This design was run with modified .lib files in place of the original ASAP7 PDK's. Gate delays, capacitances and power were changed (see the excerpt below), so these are not the results of the original ASAP7. The PDK's .lef, .gds and wire RC files are unchanged.

File: src/rtl/icache_line_fill_unit.sv
// Memory-side line fill for the pipelined icache: demand reads and next-line prefetches
// share one burst engine; demand has priority and may promote an in-flight prefetch.
module icache_line_fill_unit #(
    parameter int unsigned BEATS     = 4,
    parameter int unsigned BEAT_W    = 64,
    parameter bit          PF_ENABLE = 1'b1
) (
    input  logic                      clk,
    input  logic                      rst,
    input  logic [31:0]               dfp_addr,
    input  logic                      dfp_read,
    output logic [BEATS*BEAT_W-1:0]   dfp_rdata,
    output logic                      dfp_resp,
    input  logic                      pf_valid,
    input  logic [31:0]               pf_addr,
    output logic                      pf_resp,
    output logic [31:0]               pf_resp_addr,
    output logic [BEATS*BEAT_W-1:0]   pf_rdata,
    output logic [31:0]               mem_addr,
    output logic                      mem_read,
    input  logic                      mem_ready,
    input  logic [BEAT_W-1:0]         mem_rdata,
    input  logic                      mem_rvalid
);

    localparam int unsigned LINE_W = BEATS * BEAT_W;
    localparam int unsigned OFF_W  = $clog2(LINE_W / 8);
    localparam int unsigned TAG_W  = 32 - OFF_W;
    localparam int unsigned CNT_W  = (BEATS > 1) ? $clog2(BEATS) : 1;

    typedef enum logic [1:0] {
        IDLE,
        ISSUE,
        RECV,
        RESP
    } state_t;

    state_t             state, state_next;
    logic [TAG_W-1:0]   line;
    logic [TAG_W-1:0]   lp_line;
    logic               lp_valid;
    logic               req_is_pf;
    logic               promote;
    logic [CNT_W-1:0]   beat_cnt;
    logic [LINE_W-1:0]  line_buf;

    logic [TAG_W-1:0]   dfp_line;
    logic [TAG_W-1:0]   pf_line;
    logic               pf_take;
    logic               last_beat;
    logic               unused_addr_bits;

    assign dfp_line         = dfp_addr[31:OFF_W];
    assign pf_line          = pf_addr[31:OFF_W];
    assign unused_addr_bits = ^{dfp_addr[OFF_W-1:0], pf_addr[OFF_W-1:0]};
    // lp_line remembers the most recent prefetched or demanded line to suppress repeats
    assign pf_take   = PF_ENABLE && pf_valid && !(lp_valid && (lp_line == pf_line));
    assign last_beat = (beat_cnt == CNT_W'(BEATS - 1));

    always_comb begin
        state_next   = state;
        mem_read     = 1'b0;
        mem_addr     = '0;
        dfp_resp     = 1'b0;
        dfp_rdata    = '0;
        pf_resp      = 1'b0;
        pf_rdata     = '0;
        pf_resp_addr = '0;
        case (state)
            IDLE: begin
                if (dfp_read || pf_take) state_next = ISSUE;
            end
            ISSUE: begin
                mem_read = 1'b1;
                mem_addr = {line, {OFF_W{1'b0}}};
                if (mem_ready) state_next = RECV;
            end
            RECV: begin
                if (mem_rvalid && last_beat) state_next = RESP;
            end
            RESP: begin
                state_next = IDLE;
                // a promoted prefetch is answered on the demand port only
                if (!req_is_pf || promote) begin
                    dfp_resp  = 1'b1;
                    dfp_rdata = line_buf;
                end else begin
                    pf_resp      = 1'b1;
                    pf_rdata     = line_buf;
                    pf_resp_addr = {line, {OFF_W{1'b0}}};
                end
            end
            default: state_next = IDLE;
        endcase
    end

    always_ff @(posedge clk) begin
        if (rst) begin
            state     <= IDLE;
            line      <= '0;
            lp_line   <= '0;
            lp_valid  <= 1'b0;
            req_is_pf <= 1'b0;
            promote   <= 1'b0;
            beat_cnt  <= '0;
            line_buf  <= '0;
        end else begin
            state <= state_next;
            case (state)
                IDLE: begin
                    if (dfp_read) begin
                        line      <= dfp_line;
                        req_is_pf <= 1'b0;
                        promote   <= 1'b0;
                    end else if (pf_take) begin
                        line      <= pf_line;
                        req_is_pf <= 1'b1;
                        promote   <= 1'b0;
                        lp_line   <= pf_line;
                        lp_valid  <= 1'b1;
                    end
                end
                ISSUE, RECV: begin
                    if (req_is_pf && dfp_read && (dfp_line == line)) promote <= 1'b1;
                end
                RESP: begin
                    if (!req_is_pf || promote) begin
                        lp_line  <= line;
                        lp_valid <= 1'b1;
                    end
                    promote <= 1'b0;
                end
                default: ;
            endcase
            if ((state == RECV) && mem_rvalid) begin
                for (int unsigned b = 0; b < BEATS; b++) begin
                    if (beat_cnt == CNT_W'(b)) line_buf[b*BEAT_W +: BEAT_W] <= mem_rdata;
                end
                beat_cnt <= beat_cnt + CNT_W'(1);
            end
        end
    end

endmodule

File: config.mk
export PLATFORM = asap7
export DESIGN_NAME = icache_line_fill_unit
export DESIGN_NICKNAME = d
export VERILOG_FILES = /design/src/rtl/icache_line_fill_unit.sv
export SDC_FILE = /design/constraint.sdc
export NUM_CORES = 1
export LEC_CHECK = 0
export ABC_AREA = 1
export BUFFER_PORTS_ARGS = -buffer_cell BUFx2_ASAP7_75t_R
export CORE_MARGIN = 3
export CORE_UTILIZATION = 58
export CORNER = TC
export DETAILED_ROUTE_END_ITERATION = 10
export GPL_TIMING_DRIVEN = 0
export HOLD_SLACK_MARGIN = 8.0
export PLACE_DENSITY = 0.95
export SLEW_MARGIN = 20
export SYNTH_ARGS = -nofsm -noshare
export SYNTH_HDL_FRONTEND = slang
export SYNTH_SLANG_ARGS = --single-unit
export TC_NLDM_LIB_FILES = /design/modified/asap7sc7p5t_AO_RVT_TT_nldm_211120.lib /design/modified/asap7sc7p5t_INVBUF_RVT_TT_nldm_220122.lib /design/modified/asap7sc7p5t_OA_RVT_TT_nldm_211120.lib /design/modified/asap7sc7p5t_SIMPLE_RVT_TT_nldm_211120.lib /design/modified/asap7sc7p5t_SEQ_RVT_TT_nldm_220123.lib
export TNS_END_PERCENT = 20
File: constraint.sdc
# times in ps, capacitances in fF
create_clock -name clk -period 470 [get_ports clk]
set_input_delay 94 -clock clk [delete_from_list [all_inputs] [get_ports clk]]
set_output_delay 94 -clock clk [all_outputs]
set_load 2 [all_outputs]
File: asap7_excerpts/config.mk
# Excerpt of asap7/config.mk
# The design's config.mk overrides what is set with ?=.
export DONT_USE_CELLS          = *x1p*_ASAP7* *xp*_ASAP7*
export DONT_USE_CELLS          += SDF* ICG*
export MIN_ROUTING_LAYER       ?= M2
export MIN_CLK_ROUTING_LAYER   ?= M4
export MAX_ROUTING_LAYER       ?= M7
File: asap7_excerpts/tech.lef
# Excerpt of asap7/lef/asap7_tech_1x_201209.lef
LAYER M2
  TYPE ROUTING ;
  DIRECTION HORIZONTAL ;
  WIDTH 0.018 ;
  PITCH 0.045 0.036 ;
END M2
LAYER M3
  TYPE ROUTING ;
  DIRECTION VERTICAL ;
  PITCH 0.036 ;
  WIDTH 0.018 ;
END M3
LAYER M4
  TYPE ROUTING ;
  DIRECTION HORIZONTAL ;
  PITCH 0.048 ;
  WIDTH 0.024 ;
END M4
LAYER M5
  TYPE ROUTING ;
  DIRECTION VERTICAL ;
  PITCH 0.048 ;
  WIDTH 0.024 ;
END M5
LAYER M6
  TYPE ROUTING ;
  DIRECTION HORIZONTAL ;
  PITCH 0.064 ;
  WIDTH 0.032 ;
END M6
LAYER M7
  TYPE ROUTING ;
  DIRECTION VERTICAL ;
  PITCH 0.064 ;
  WIDTH 0.032 ;
  TYPE ROUTING ;
  DIRECTION VERTICAL ;
END M7
# Excerpt of asap7/lef/asap7sc7p5t_28_R_1x_220121a.lef
SITE asap7sc7p5t
  CLASS CORE ;
  SIZE 0.054 BY 0.270 ;
END asap7sc7p5t
File: asap7_excerpts/setRC.tcl
# Excerpt of asap7/setRC.tcl
# kohm/um and fF/um, for estimates until the routed wires are extracted.
set_layer_rc -layer M2 -resistance 4.62311E-02 -capacitance 1.84542E-01
set_layer_rc -layer M3 -resistance 3.63251E-02 -capacitance 1.53955E-01
set_layer_rc -layer M4 -resistance 2.03083E-02 -capacitance 1.89434E-01
set_layer_rc -layer M5 -resistance 1.93005E-02 -capacitance 1.71593E-01
set_layer_rc -layer M6 -resistance 1.18619E-02 -capacitance 1.76146E-01
set_layer_rc -layer M7 -resistance 1.25311E-02 -capacitance 1.47030E-01
set_wire_rc -signal -resistance 3.23151E-02 -capacitance 1.73323E-01
set_wire_rc -clock -resistance 5.13971E-02 -capacitance 1.44549E-01
File: asap7_excerpts/modified/cells.lib
/* modified .lib (not the original values) */
/* Excerpt of the modified library that the flow read. It holds, for a selection of cell families,
   the type with the most total area after synthesis. Some cells of the worst setup path after
   synthesis are included. Some of that path's arcs have their delay table, with only the index
   points near the path's slews and loads. Further tables are examples, with their first few index
   points only. Units and nominal conditions, the same in each file, are given once. Other cells,
   attributes and tables are omitted. */
/* /design/modified/asap7sc7p5t_AO_RVT_TT_nldm_211120.lib (modified) */
library (asap7sc7p5t_AO_RVT_TT_nldm_211120) {
  delay_model : table_lookup;
  capacitive_load_unit (1,ff);
  leakage_power_unit : "1pW";
  time_unit : "1ps";
  voltage_unit : "1V";
  nom_voltage : 0.7;
  lu_table_template (delay_template_7x7_x1) {
    variable_1 : input_net_transition;
    variable_2 : total_output_net_capacitance;
  }
  cell (AOI21x1_ASAP7_75t_R) {
    area : 0.11664;
    leakage_power () {
      value : 87.6017;
    }
    pin (Y) {
      direction : output;
      function : "(!A1 * !B) + (!A2 * !B)";
      max_capacitance : 23.04;
      timing () {
        related_pin : "A1";
        timing_sense : negative_unate;
        timing_type : combinational;
        cell_rise (delay_template_7x7_x1) {
          index_1 ("5, 10");
          index_2 ("0.36, 0.72, 1.44");
          values ( \
            "6.66143, 7.9072, 10.3009", \
            "7.67823, 8.91219, 11.3202" \
          );
        }
      }
    }
    pin (A1) {
      direction : input;
      capacitance : 1.13477;
    }
    pin (A2) {
      direction : input;
      capacitance : 0.982555;
    }
    pin (B) {
      direction : input;
      capacitance : 1.15706;
    }
  }
}
/* /design/modified/asap7sc7p5t_INVBUF_RVT_TT_nldm_220122.lib (modified) */
library (asap7sc7p5t_INVBUF_RVT_TT_nldm_211120) {
  lu_table_template (delay_template_7x7_x1) {
    variable_1 : input_net_transition;
    variable_2 : total_output_net_capacitance;
  }
  power_lut_template (power_template_7x7_x1) {
    variable_1 : input_transition_time;
    variable_2 : total_output_net_capacitance;
  }
  cell (BUFx2_ASAP7_75t_R) {
    area : 0.0729;
    leakage_power () {
      value : 140.519;
    }
    pin (Y) {
      direction : output;
      function : "A";
      max_capacitance : 92.16;
      internal_power () {
        related_pin : "A";
        rise_power (power_template_7x7_x1) {
          index_1 ("5, 10");
          index_2 ("1.44, 2.88, 5.76");
          values ( \
            "0.220717, 0.231272, 0.240803", \
            "0.216088, 0.225767, 0.23656" \
          );
        }
      }
    }
    pin (A) {
      direction : input;
      capacitance : 0.379338;
    }
  }
  cell (BUFx6f_ASAP7_75t_R) {
    area : 0.1458;
    pin (Y) {
      direction : output;
      function : "A";
      max_capacitance : 184.32;
      timing () {
        related_pin : "A";
        timing_sense : positive_unate;
        timing_type : combinational;
        cell_fall (delay_template_7x7_x1) {
          index_1 ("20, 40, 80");
          index_2 ("5.76, 11.52, 23.04");
          values ( \
            "27.9399, 32.4236, 40.4031", \
            "35.2267, 39.8662, 47.9112", \
            "45.3548, 50.1879, 58.4413" \
          );
        }
      }
    }
    pin (A) {
      direction : input;
      capacitance : 0.854038;
    }
  }
  cell (INVx1_ASAP7_75t_R) {
    area : 0.04374;
    leakage_power () {
      value : 70.0876;
    }
    pin (Y) {
      direction : output;
      function : "!A";
      max_capacitance : 46.08;
    }
    pin (A) {
      direction : input;
      capacitance : 0.675722;
    }
  }
  cell (INVx2_ASAP7_75t_R) {
    area : 0.05832;
    pin (Y) {
      direction : output;
      function : "!A";
      max_capacitance : 92.16;
      timing () {
        related_pin : "A";
        timing_sense : negative_unate;
        timing_type : combinational;
        cell_fall (delay_template_7x7_x1) {
          index_1 ("20, 40");
          index_2 ("1.44, 2.88, 5.76");
          values ( \
            "9.21129, 12.4583, 17.3824", \
            "12.0958, 16.5837, 23.2622" \
          );
        }
      }
    }
    pin (A) {
      direction : input;
      capacitance : 1.30016;
    }
  }
}
/* /design/modified/asap7sc7p5t_OA_RVT_TT_nldm_211120.lib (modified) */
library (asap7sc7p5t_OA_RVT_TT_nldm_211120) {
  lu_table_template (delay_template_7x7_x1) {
    variable_1 : input_net_transition;
    variable_2 : total_output_net_capacitance;
  }
  cell (OA211x2_ASAP7_75t_R) {
    area : 0.11664;
    leakage_power () {
      value : 142.601;
    }
    pin (Y) {
      direction : output;
      function : "(A1 * B * C) + (A2 * B * C)";
      max_capacitance : 92.16;
      timing () {
        related_pin : "A1";
        timing_sense : positive_unate;
        timing_type : combinational;
        cell_rise (delay_template_7x7_x1) {
          index_1 ("5, 10");
          index_2 ("1.44, 2.88");
          values ( \
            "31.259, 36.2338", \
            "32.9333, 37.9142" \
          );
        }
      }
    }
    pin (A1) {
      direction : input;
      capacitance : 0.37095;
    }
    pin (A2) {
      direction : input;
      capacitance : 0.39285;
    }
    pin (B) {
      direction : input;
      capacitance : 0.299297;
    }
    pin (C) {
      direction : input;
      capacitance : 0.307385;
    }
  }
}
/* /design/modified/asap7sc7p5t_SIMPLE_RVT_TT_nldm_211120.lib (modified) */
library (asap7sc7p5t_SIMPLE_RVT_TT_nldm_211120) {
  lu_table_template (delay_template_7x7_x1) {
    variable_1 : input_net_transition;
    variable_2 : total_output_net_capacitance;
  }
  power_lut_template (power_template_7x7_x1) {
    variable_1 : input_transition_time;
    variable_2 : total_output_net_capacitance;
  }
  cell (AND2x2_ASAP7_75t_R) {
    area : 0.08748;
    pin (Y) {
      direction : output;
      function : "(A * B)";
      max_capacitance : 92.16;
      timing () {
        related_pin : "B";
        timing_sense : positive_unate;
        timing_type : combinational;
        cell_rise (delay_template_7x7_x1) {
          index_1 ("20, 40");
          index_2 ("1.44, 2.88");
          values ( \
            "19.2721, 22.1351", \
            "23.3485, 26.2815" \
          );
        }
      }
    }
    pin (A) {
      direction : input;
      capacitance : 0.468826;
    }
    pin (B) {
      direction : input;
      capacitance : 0.510532;
    }
  }
  cell (AND3x1_ASAP7_75t_R) {
    area : 0.08748;
    leakage_power () {
      value : 62.4712;
    }
    pin (Y) {
      direction : output;
      function : "(A * B * C)";
      max_capacitance : 46.08;
      internal_power () {
        related_pin : "C";
        rise_power (power_template_7x7_x1) {
          index_1 ("5, 10, 20");
          index_2 ("0.72, 1.44, 2.88");
          values ( \
            "0.123072, 0.12844, 0.134211", \
            "0.119025, 0.124147, 0.129952", \
            "0.113058, 0.117706, 0.120589" \
          );
        }
      }
    }
    pin (A) {
      direction : input;
      capacitance : 0.572062;
    }
    pin (B) {
      direction : input;
      capacitance : 0.536425;
    }
    pin (C) {
      direction : input;
      capacitance : 0.535721;
    }
  }
  cell (NAND2x1_ASAP7_75t_R) {
    area : 0.08748;
    leakage_power () {
      value : 63.8648;
    }
    pin (Y) {
      direction : output;
      function : "(!A) + (!B)";
      max_capacitance : 46.08;
      timing () {
        related_pin : "A";
        timing_sense : negative_unate;
        timing_type : combinational;
        cell_rise (delay_template_7x7_x1) {
          index_1 ("5, 10");
          index_2 ("0.72, 1.44");
          values ( \
            "10.5846, 13.6081", \
            "12.3343, 15.4571" \
          );
        }
      }
    }
    pin (A) {
      direction : input;
      capacitance : 0.841656;
    }
    pin (B) {
      direction : input;
      capacitance : 0.841781;
    }
  }
  cell (NOR2x1_ASAP7_75t_R) {
    area : 0.08748;
    leakage_power () {
      value : 64.8296;
    }
    pin (Y) {
      direction : output;
      function : "(!A * !B)";
      max_capacitance : 46.08;
      timing () {
        related_pin : "B";
        timing_sense : negative_unate;
        timing_type : combinational;
        cell_rise (delay_template_7x7_x1) {
          index_1 ("10, 20, 40");
          index_2 ("1.44, 2.88, 5.76");
          values ( \
            "13.4932, 19.4747, 31.3843", \
            "16.7747, 22.9204, 34.8705", \
            "21.6387, 29.5322, 41.8141" \
          );
        }
      }
    }
    pin (A) {
      direction : input;
      capacitance : 0.991346;
    }
    pin (B) {
      direction : input;
      capacitance : 1.00701;
    }
  }
  cell (OR3x1_ASAP7_75t_R) {
    area : 0.08748;
    leakage_power () {
      value : 120.52;
    }
    pin (Y) {
      direction : output;
      function : "(A) + (B) + (C)";
      max_capacitance : 46.08;
      timing () {
        related_pin : "A";
        timing_sense : positive_unate;
        timing_type : combinational;
        cell_rise (delay_template_7x7_x1) {
          index_1 ("5, 10, 20");
          index_2 ("0.72, 1.44, 2.88");
          values ( \
            "9.57938, 11.7828, 15.9701", \
            "10.7859, 12.9851, 17.1791", \
            "12.8559, 15.0605, 19.259" \
          );
        }
      }
    }
    pin (A) {
      direction : input;
      capacitance : 0.520528;
    }
    pin (B) {
      direction : input;
      capacitance : 0.486695;
    }
    pin (C) {
      direction : input;
      capacitance : 0.486946;
    }
  }
  cell (TIELOx1_ASAP7_75t_R) {
    area : 0.04374;
    leakage_power () {
      value : 1.24169;
    }
    pin (L) {
      direction : output;
      function : "0";
    }
  }
  cell (XOR2x2_ASAP7_75t_R) {
    area : 0.16038;
    leakage_power () {
      value : 150.756;
    }
    pin (Y) {
      direction : output;
      function : "(A * !B) + (!A * B)";
      max_capacitance : 92.16;
      timing () {
        related_pin : "A";
        timing_sense : positive_unate;
        timing_type : combinational;
        when : "!B";
        cell_rise (delay_template_7x7_x1) {
          index_1 ("5, 10");
          index_2 ("1.44, 2.88, 5.76");
          values ( \
            "25.981, 30.3872, 37.9388", \
            "27.3415, 31.7448, 39.2963" \
          );
        }
      }
    }
    pin (A) {
      direction : input;
      capacitance : 0.994504;
    }
    pin (B) {
      direction : input;
      capacitance : 1.04979;
    }
  }
}
/* /design/modified/asap7sc7p5t_SEQ_RVT_TT_nldm_220123.lib (modified) */
library (asap7sc7p5t_SEQ_RVT_TT_nldm_220123) {
  lu_table_template (delay_template_7x7) {
    variable_1 : input_net_transition;
    variable_2 : total_output_net_capacitance;
  }
  power_lut_template (passive_power_template_7x1) {
    variable_1 : input_transition_time;
  }
  cell (DFFHQNx1_ASAP7_75t_R) {
    area : 0.2916;
    leakage_power () {
      value : 149.329;
    }
    pin (QN) {
      direction : output;
      function : "IQN";
      max_capacitance : 46.08;
      timing () {
        related_pin : "CLK";
        timing_sense : non_unate;
        timing_type : rising_edge;
        cell_fall (delay_template_7x7) {
          index_1 ("5, 10, 20");
          index_2 ("0.72, 1.44, 2.88, 5.76");
          values ( \
            "54.9298, 61.2612, 71.3233, 86.3592", \
            "57.0337, 63.3635, 73.4266, 88.4629", \
            "60.9921, 67.3237, 77.3847, 92.4248" \
          );
        }
      }
    }
    pin (CLK) {
      direction : input;
      capacitance : 0.436757;
      internal_power () {
        when : "(!D * !QN)";
        fall_power (passive_power_template_7x1) {
          index_1 ("5, 10");
          values ( \
            "0.556622, 0.553293" \
          );
        }
      }
    }
    pin (D) {
      direction : input;
      capacitance : 0.514116;
    }
    ff (IQN,IQNN) {
      clocked_on : "CLK";
      next_state : "!D";
    }
  }
}
(results with the modified .lib)
# Word-level counts from Yosys, hierarchy flattened
# Cells that the tools add are included.
dict set report op_classes {
  n_addsub 1
  n_mux 30
  eq_ne 16
  n_reduce_logical 23
}
# operator count
set ops {}
lappend ops {{256-bit 2-to-1 mux} 4}
lappend ops {{27-bit 2-to-1 mux} 4}
lappend ops {{32-bit 2-to-1 mux} 3}
lappend ops {{27-bit == test} 2}
lappend ops {{27-bit case mux with 2 select lines} 1}
lappend ops {{2-bit != test (second input constant)} 7}
lappend ops {{1-bit 2-to-1 mux} 12}
lappend ops {{2-bit AND reduction} 6}
lappend ops {{2-bit == test (second input constant)} 4}
lappend ops {{2-bit case mux with 4 select lines} 1}
lappend ops {{1-bit logical AND} 6}
lappend ops {{2-bit 2-to-1 mux} 3}
lappend ops {{2-bit by 1-bit == test with 1-bit output (second input constant)} 2}
lappend ops {{2-bit logical NOT} 2}
lappend ops {{4-bit AND reduction} 1}
lappend ops {{2-bit nonzero test} 2}
lappend ops {{3-bit != test (second input constant)} 1}
lappend ops {{1-bit case mux with 3 select lines} 1}
lappend ops {{3-bit AND reduction} 1}
lappend ops {{2-bit by 1-bit adder with 2-bit output (second input constant)} 1}
lappend ops {{1-bit logical NOT} 2}
lappend ops {{1-bit logical OR} 2}
lappend ops {{1-bit case mux with 2 select lines} 1}
lappend ops {{2-bit OR reduction} 1}
dict set report totals {
  word_cells 81
  inputBits 134
  reg_bits 317
  output_inout_bits 579
}

# Depth between registers and ports, before layout
dict set report logic_depth {
  word_depth 7
  mapped_depth 12
  depth_no_buf 11
}

# Worst setup path after synthesis
# Ideal clock, no wire load.
dict set report synth_timing {
  path_type {register to output}
  startpoint {register state[1]}
  endpoint {output dfp_rdata[246]}
  arrival_ps 264.6
  stages_incl_launch_ff 8
  slack_ps 111.4
  n_path_buf 3
  required_time_ps 376.0
  path_cell_list {DFFHQNx1 BUFx6f NOR2x1 INVx2 NOR2x1 BUFx2 BUFx2 AND2x2}
}
dict set report synth_via {
  elab_chain_cells 2
}
# item line_no
set synth_rtl {}
lappend synth_rtl {{start: declaration} 38} ;# state_t state, state_next;
lappend synth_rtl {{start signal: assignment} 108} ;# state <= state_next;
lappend synth_rtl {{2-bit == test} 69} ;# case (state)
lappend synth_rtl {{256-bit 2-to-1 mux} 69}
lappend synth_rtl {{end: declaration} 12} ;# output logic [BEATS*BEAT_W-1:0] dfp_rdata,
# No other way between the ends.

# Worst setup path in the final report
dict set report layout_timing {
  startpoint {register state[0]}
  endpoint {output dfp_rdata[27]}
}
# The elaborated chain is that of the path after synthesis.

# Cells and area after synthesis, for the excerpt's cell types
# cell_type count total_area_um2
set synth_cell_usage {}
lappend synth_cell_usage {DFFHQNx1 317 92.437}
lappend synth_cell_usage {BUFx2 428 31.201}
lappend synth_cell_usage {AND3x1 331 28.956}
lappend synth_cell_usage {AND2x2 303 26.506}
lappend synth_cell_usage {NAND2x1 279 24.407}
lappend synth_cell_usage {OA211x2 192 22.395}
lappend synth_cell_usage {INVx1 386 16.884}
lappend synth_cell_usage {AOI21x1 73 8.515}
lappend synth_cell_usage {XOR2x2 16 2.566}
lappend synth_cell_usage {BUFx6f 17 2.479}
lappend synth_cell_usage {OR3x1 19 1.662}
lappend synth_cell_usage {NOR2x1 12 1.050}
lappend synth_cell_usage {INVx2 3 0.175}
lappend synth_cell_usage {TIELOx1 1 0.044}
lappend synth_cell_usage {{other types (21)} 322 37.660}
lappend synth_cell_usage {{all cells} 2699 296.936}

# Cell delays on the worst setup path before layout
# Ideal clock, no wire load.
dict set report synth_launch {
  path_type {register to output}
  launch_clock_arrival_ps 0.0
}
# cell_type arc edges input_slew_ps fanout output_load_fF arc_delay_ps
set synth_arcs {}
lappend synth_arcs {DFFHQNx1 CLK->QN rise->fall 0.0 2 1.85 62.0}
lappend synth_arcs {BUFx6f A->Y fall->fall 33.6 10 6.04 33.1}
lappend synth_arcs {NOR2x1 B->Y fall->rise 14.7 4 2.44 19.2}
lappend synth_arcs {INVx2 A->Y rise->fall 32.6 7 4.80 19.1}
lappend synth_arcs {NOR2x1 B->Y fall->rise 21.9 6 3.05 24.3}
lappend synth_arcs {BUFx2 A->Y rise->rise 35.0 10 4.71 39.9}
lappend synth_arcs {BUFx2 A->Y rise->rise 29.7 10 6.59 42.7}
lappend synth_arcs {AND2x2 B->Y rise->rise 39.0 1 2.00 24.3}
dict set report synth_path_end {
  arrival_ps 264.6
  required_time_ps 376.0
  slack_ps 111.4
}

(results with the modified .lib)
==> summary.md <==
| Metric | Value |
|---|---|
| Outcome | finished, violations left |
| Violated checks | setup timing |
| Adder-cell area share of the yosys netlist | 0% |
| DR iter-0 viols | 698 |
| Final slew viol count | 0 |
| Share of the synthesized area in the top cell type | 31.13% |
| CTS Buffer Depth | 3 |
| Most common cell after layout, fill and taps aside | BUFx2 |
| Clock transition at path regs | 20 ps |
| Gr usage total | 15.74% |
| RR Endpoint | line_buf[124] |
| CTS Buf Count | 22 |
| Compound-Gate Fraction of Synth Area | 17.48% |
| Most frequent cells in the layout | BUFx2, INVx1, AND3x1, DFFHQNx1, AND2x2 |
| XOR/XNOR Fraction of Synth Area | 1.208% |
| Hold path start | pf_addr[17] |
| Area Overhead vs Synth | 26.49% |
| CP startpoint kind | flip-flop |
| PortBufs | 691 |
| Slew @ Worst Pin | 93.63 ps |
| RSZ-0062 raised after global routing | true |
| Post-route insts no fill | 3,615 |
| Die Y | 28.63 um |
| Simple-Gate Fraction of Synth Area | 31.42% |
| Avg Cell Area, Syn | 0.1100 sq um |
| Grt total ovfl | 0 |
| Netlist Area Pre-Place | 296.9 sq um |
| Die area | 819.4 sq um |
| Max frequency | 2054 MHz |
| WP data required | 376 ps |
| Relative slew slack | 70.74% |
| First-pass GRT wire length | 15,580 um |
| Largest net degree at the start of global routing | 22 |
| Gate Count Post-Synth | 2,699 |
| H-tree depth | 1 |
| Boundary pin count | 713 |
| Number of global-route vias before repair | 22,880 |
| Synthesis-stage register bit count | 317 |
| Final hold viol count | 0 |
| Worst IR Drop VDD | 4.650 mV |
| # rows | 82 |
| Core Util, Final | 75.16% |
| Crit end category | output port |
| Worst-path maximum fanout | 10 |
| DR WL/cell | 3.211 um |
| Reg-to-reg slack, setup | 74 ps |
| Library cells used by synthesis | 35 |
| Worst r2r path cells | 8 |
| Crit path arrival time | 393 ps |
| Yosys top cell by area | DFFHQNx1 |
| Worst-Skew Late Latency | 105 ps |
| Synth top area cells | DFFHQNx1, BUFx2, AND3x1, AND2x2, NAND2x1 |
| Post-Route WL | 11,610 um |
| DIE WIDTH | 28.63 um |
| Core Region | 499.7 sq um |
| Register area share after synthesis | 31.13% |
| Final Skew | 10.38 ps |
| Cell depth of the worst hold path | 4 |
| Drt drc | 0 |
| CTS sink cnt | 317 |
| Final period util | 103.6% |
| Placed Cells | 3,563 |
| Minimum clock period | 486.9 ps |
| Power Dens Cells | 7414 nW/um^2 |
| Post-DP HPWL | 9561 um |
| N_diodes | 0 |
| Worst setup path class | flip-flop to output port |
| Share of cells above drive strength 1 | 56.97% |
| Yosys warning count | 1 |
| Lkg Pwr | 407.5 nW |
| Clock root buffer | BUFx8 |
| Largest family of logic cells by synthesized area | simple AND/OR/NAND/NOR gates |
| Hold endpoint | line[12] |
| Vias | 27,460 |
| Critical R2R Launch | state[0] |
| CTS tree | done |
| Max-Cap Viols | 0 |
| Worst hold path type | primary input to flip-flop |
| DRT Pass-1 Iters | 6 |
| Post-detailed-route count of antenna-violating nets | 0 |
| Setup-failing EPs final | 456 |
| Placer Congestion | 0.6312 |
| Final nets | 3,569 |
| Vias/cell | 7.597 |
| Crit path setup slack, layout | -16.93 ps |
| Initial Utilization | 59.42% |
synthesized netlist by cell type (all sizes together):
cell and instances:
AND2 324, AND3 331, AND4 5, AO21 30, AO22 2, AOI21 73, AOI211 1, AOI22 14
BUF 478, DFFHQN 317, INV 390, NAND2 319, NOR2 12, OA21 148, OA211 192, OA22 2
OAI21 3, OAI22 1, OR2 14, OR3 19, OR4 1, TIELO 1, XNOR2 4, XOR2 18
worst max-delay path: stages (launching register included):
cell and delay, ps:
DFFHQNx1 86, NOR2x2 30, INVx2 18, NOR2x2 32, BUFx12f 40, BUFx6f 29, AND2x2 18, BUFx2 25
flip-flops by register name, indices dropped and copies added (netlist names):
signal and count:
state 2, lp_line 27, req_is_pf 1, lp_valid 1, promote 1, beat_cnt 2, line_buf 256, line 27
cell families (layout without fill, tap and decap cells):
logic type / count (synthesis) / count (layout)
xor gates and xnor gates: 22 / 22
buffers and inverters: 868 / 1611
DFF: 317 / 317
and+or+nand+nor: 1025 / 1025
other: 1 / 10
AOI/OAI and AO/OA: 466 / 466
area by class of cell:
class                   count  area (sq um)
clock buffers              30         8.252
fillers                  2207         124.1
clock inverters            10        0.9623
multi-input cells        1513         149.2
plain buffers             477         44.02
well taps                 164         4.782
flip-flops and latches    317         92.44
repair buffers            704         58.36
tie cells                  10        0.4374
inverters                 390         17.13
what timing repair did:
item,in CTS,in global routing
setup buffers,8,1
gates cloned,2,1
resized for setup,138,289
hold buffers,0,1
pin swaps,1,0
setup endpoints to repair,557,539
endpoints found under the hold margin,0,1
stage by stage:
stage / TNS, ps / setup slack [ps] / area (sq um) / hold slack (ps) / total power, W
after detailed placement: 0 / 13.11 / 352.5 / 62.49 / 0.001927
after global placement: 0 / 14.14 / 352.5 / 62.34 / 0.001917
after floorplan: 0 / 111.4 / 297.3 / 60.60 / 0.001748
final: -3070 / -16.93 / 375.6 / 27.14 / 0.002785
after CTS: -698.3 / -8.136 / 366.8 / 8.770 / 0.002729
after global routing: -6907 / -21.85 / 375.6 / 24.65 / 0.002830
worst max path at each step:
| stage | start | end | cells past startpoint |
|---|---|---|---|
| after floorplan | state[1] | dfp_rdata[246] | 7 |
| after global placement | state[1] | dfp_rdata[120] | 8 |
| after detailed placement | state[1] | dfp_rdata[120] | 8 |
| after CTS | state[1] | dfp_rdata[147] | 8 |
| after global routing | state[1] | dfp_rdata[27] | 8 |
| final | state[0] | dfp_rdata[27] | 7 |
power by group:
group / total (W) / internal, W / switching, W / leakage (nW)
Sequential: 0.000963 / 0.000910 / 0.0000525 / 45.4
Combinational: 0.00106 / 0.000513 / 0.000549 / 348
Clock: 0.000759 / 0.000479 / 0.000280 / 14.5
Total: 0.00278 / 0.00190 / 0.000882 / 408
routing by layer:
| layer | track usage (%) | routed length (um) |
|---|---|---|
| M2 | 30.33 | 3344 |
| M3 | 31.99 | 5396 |
| M4 | 10.36 | 2254 |
| M5 | 4.057 | 604 |
| M6 | 0 | 8 |
| M7 | 0 | 0 |
(Power assumes the default switching activity.)
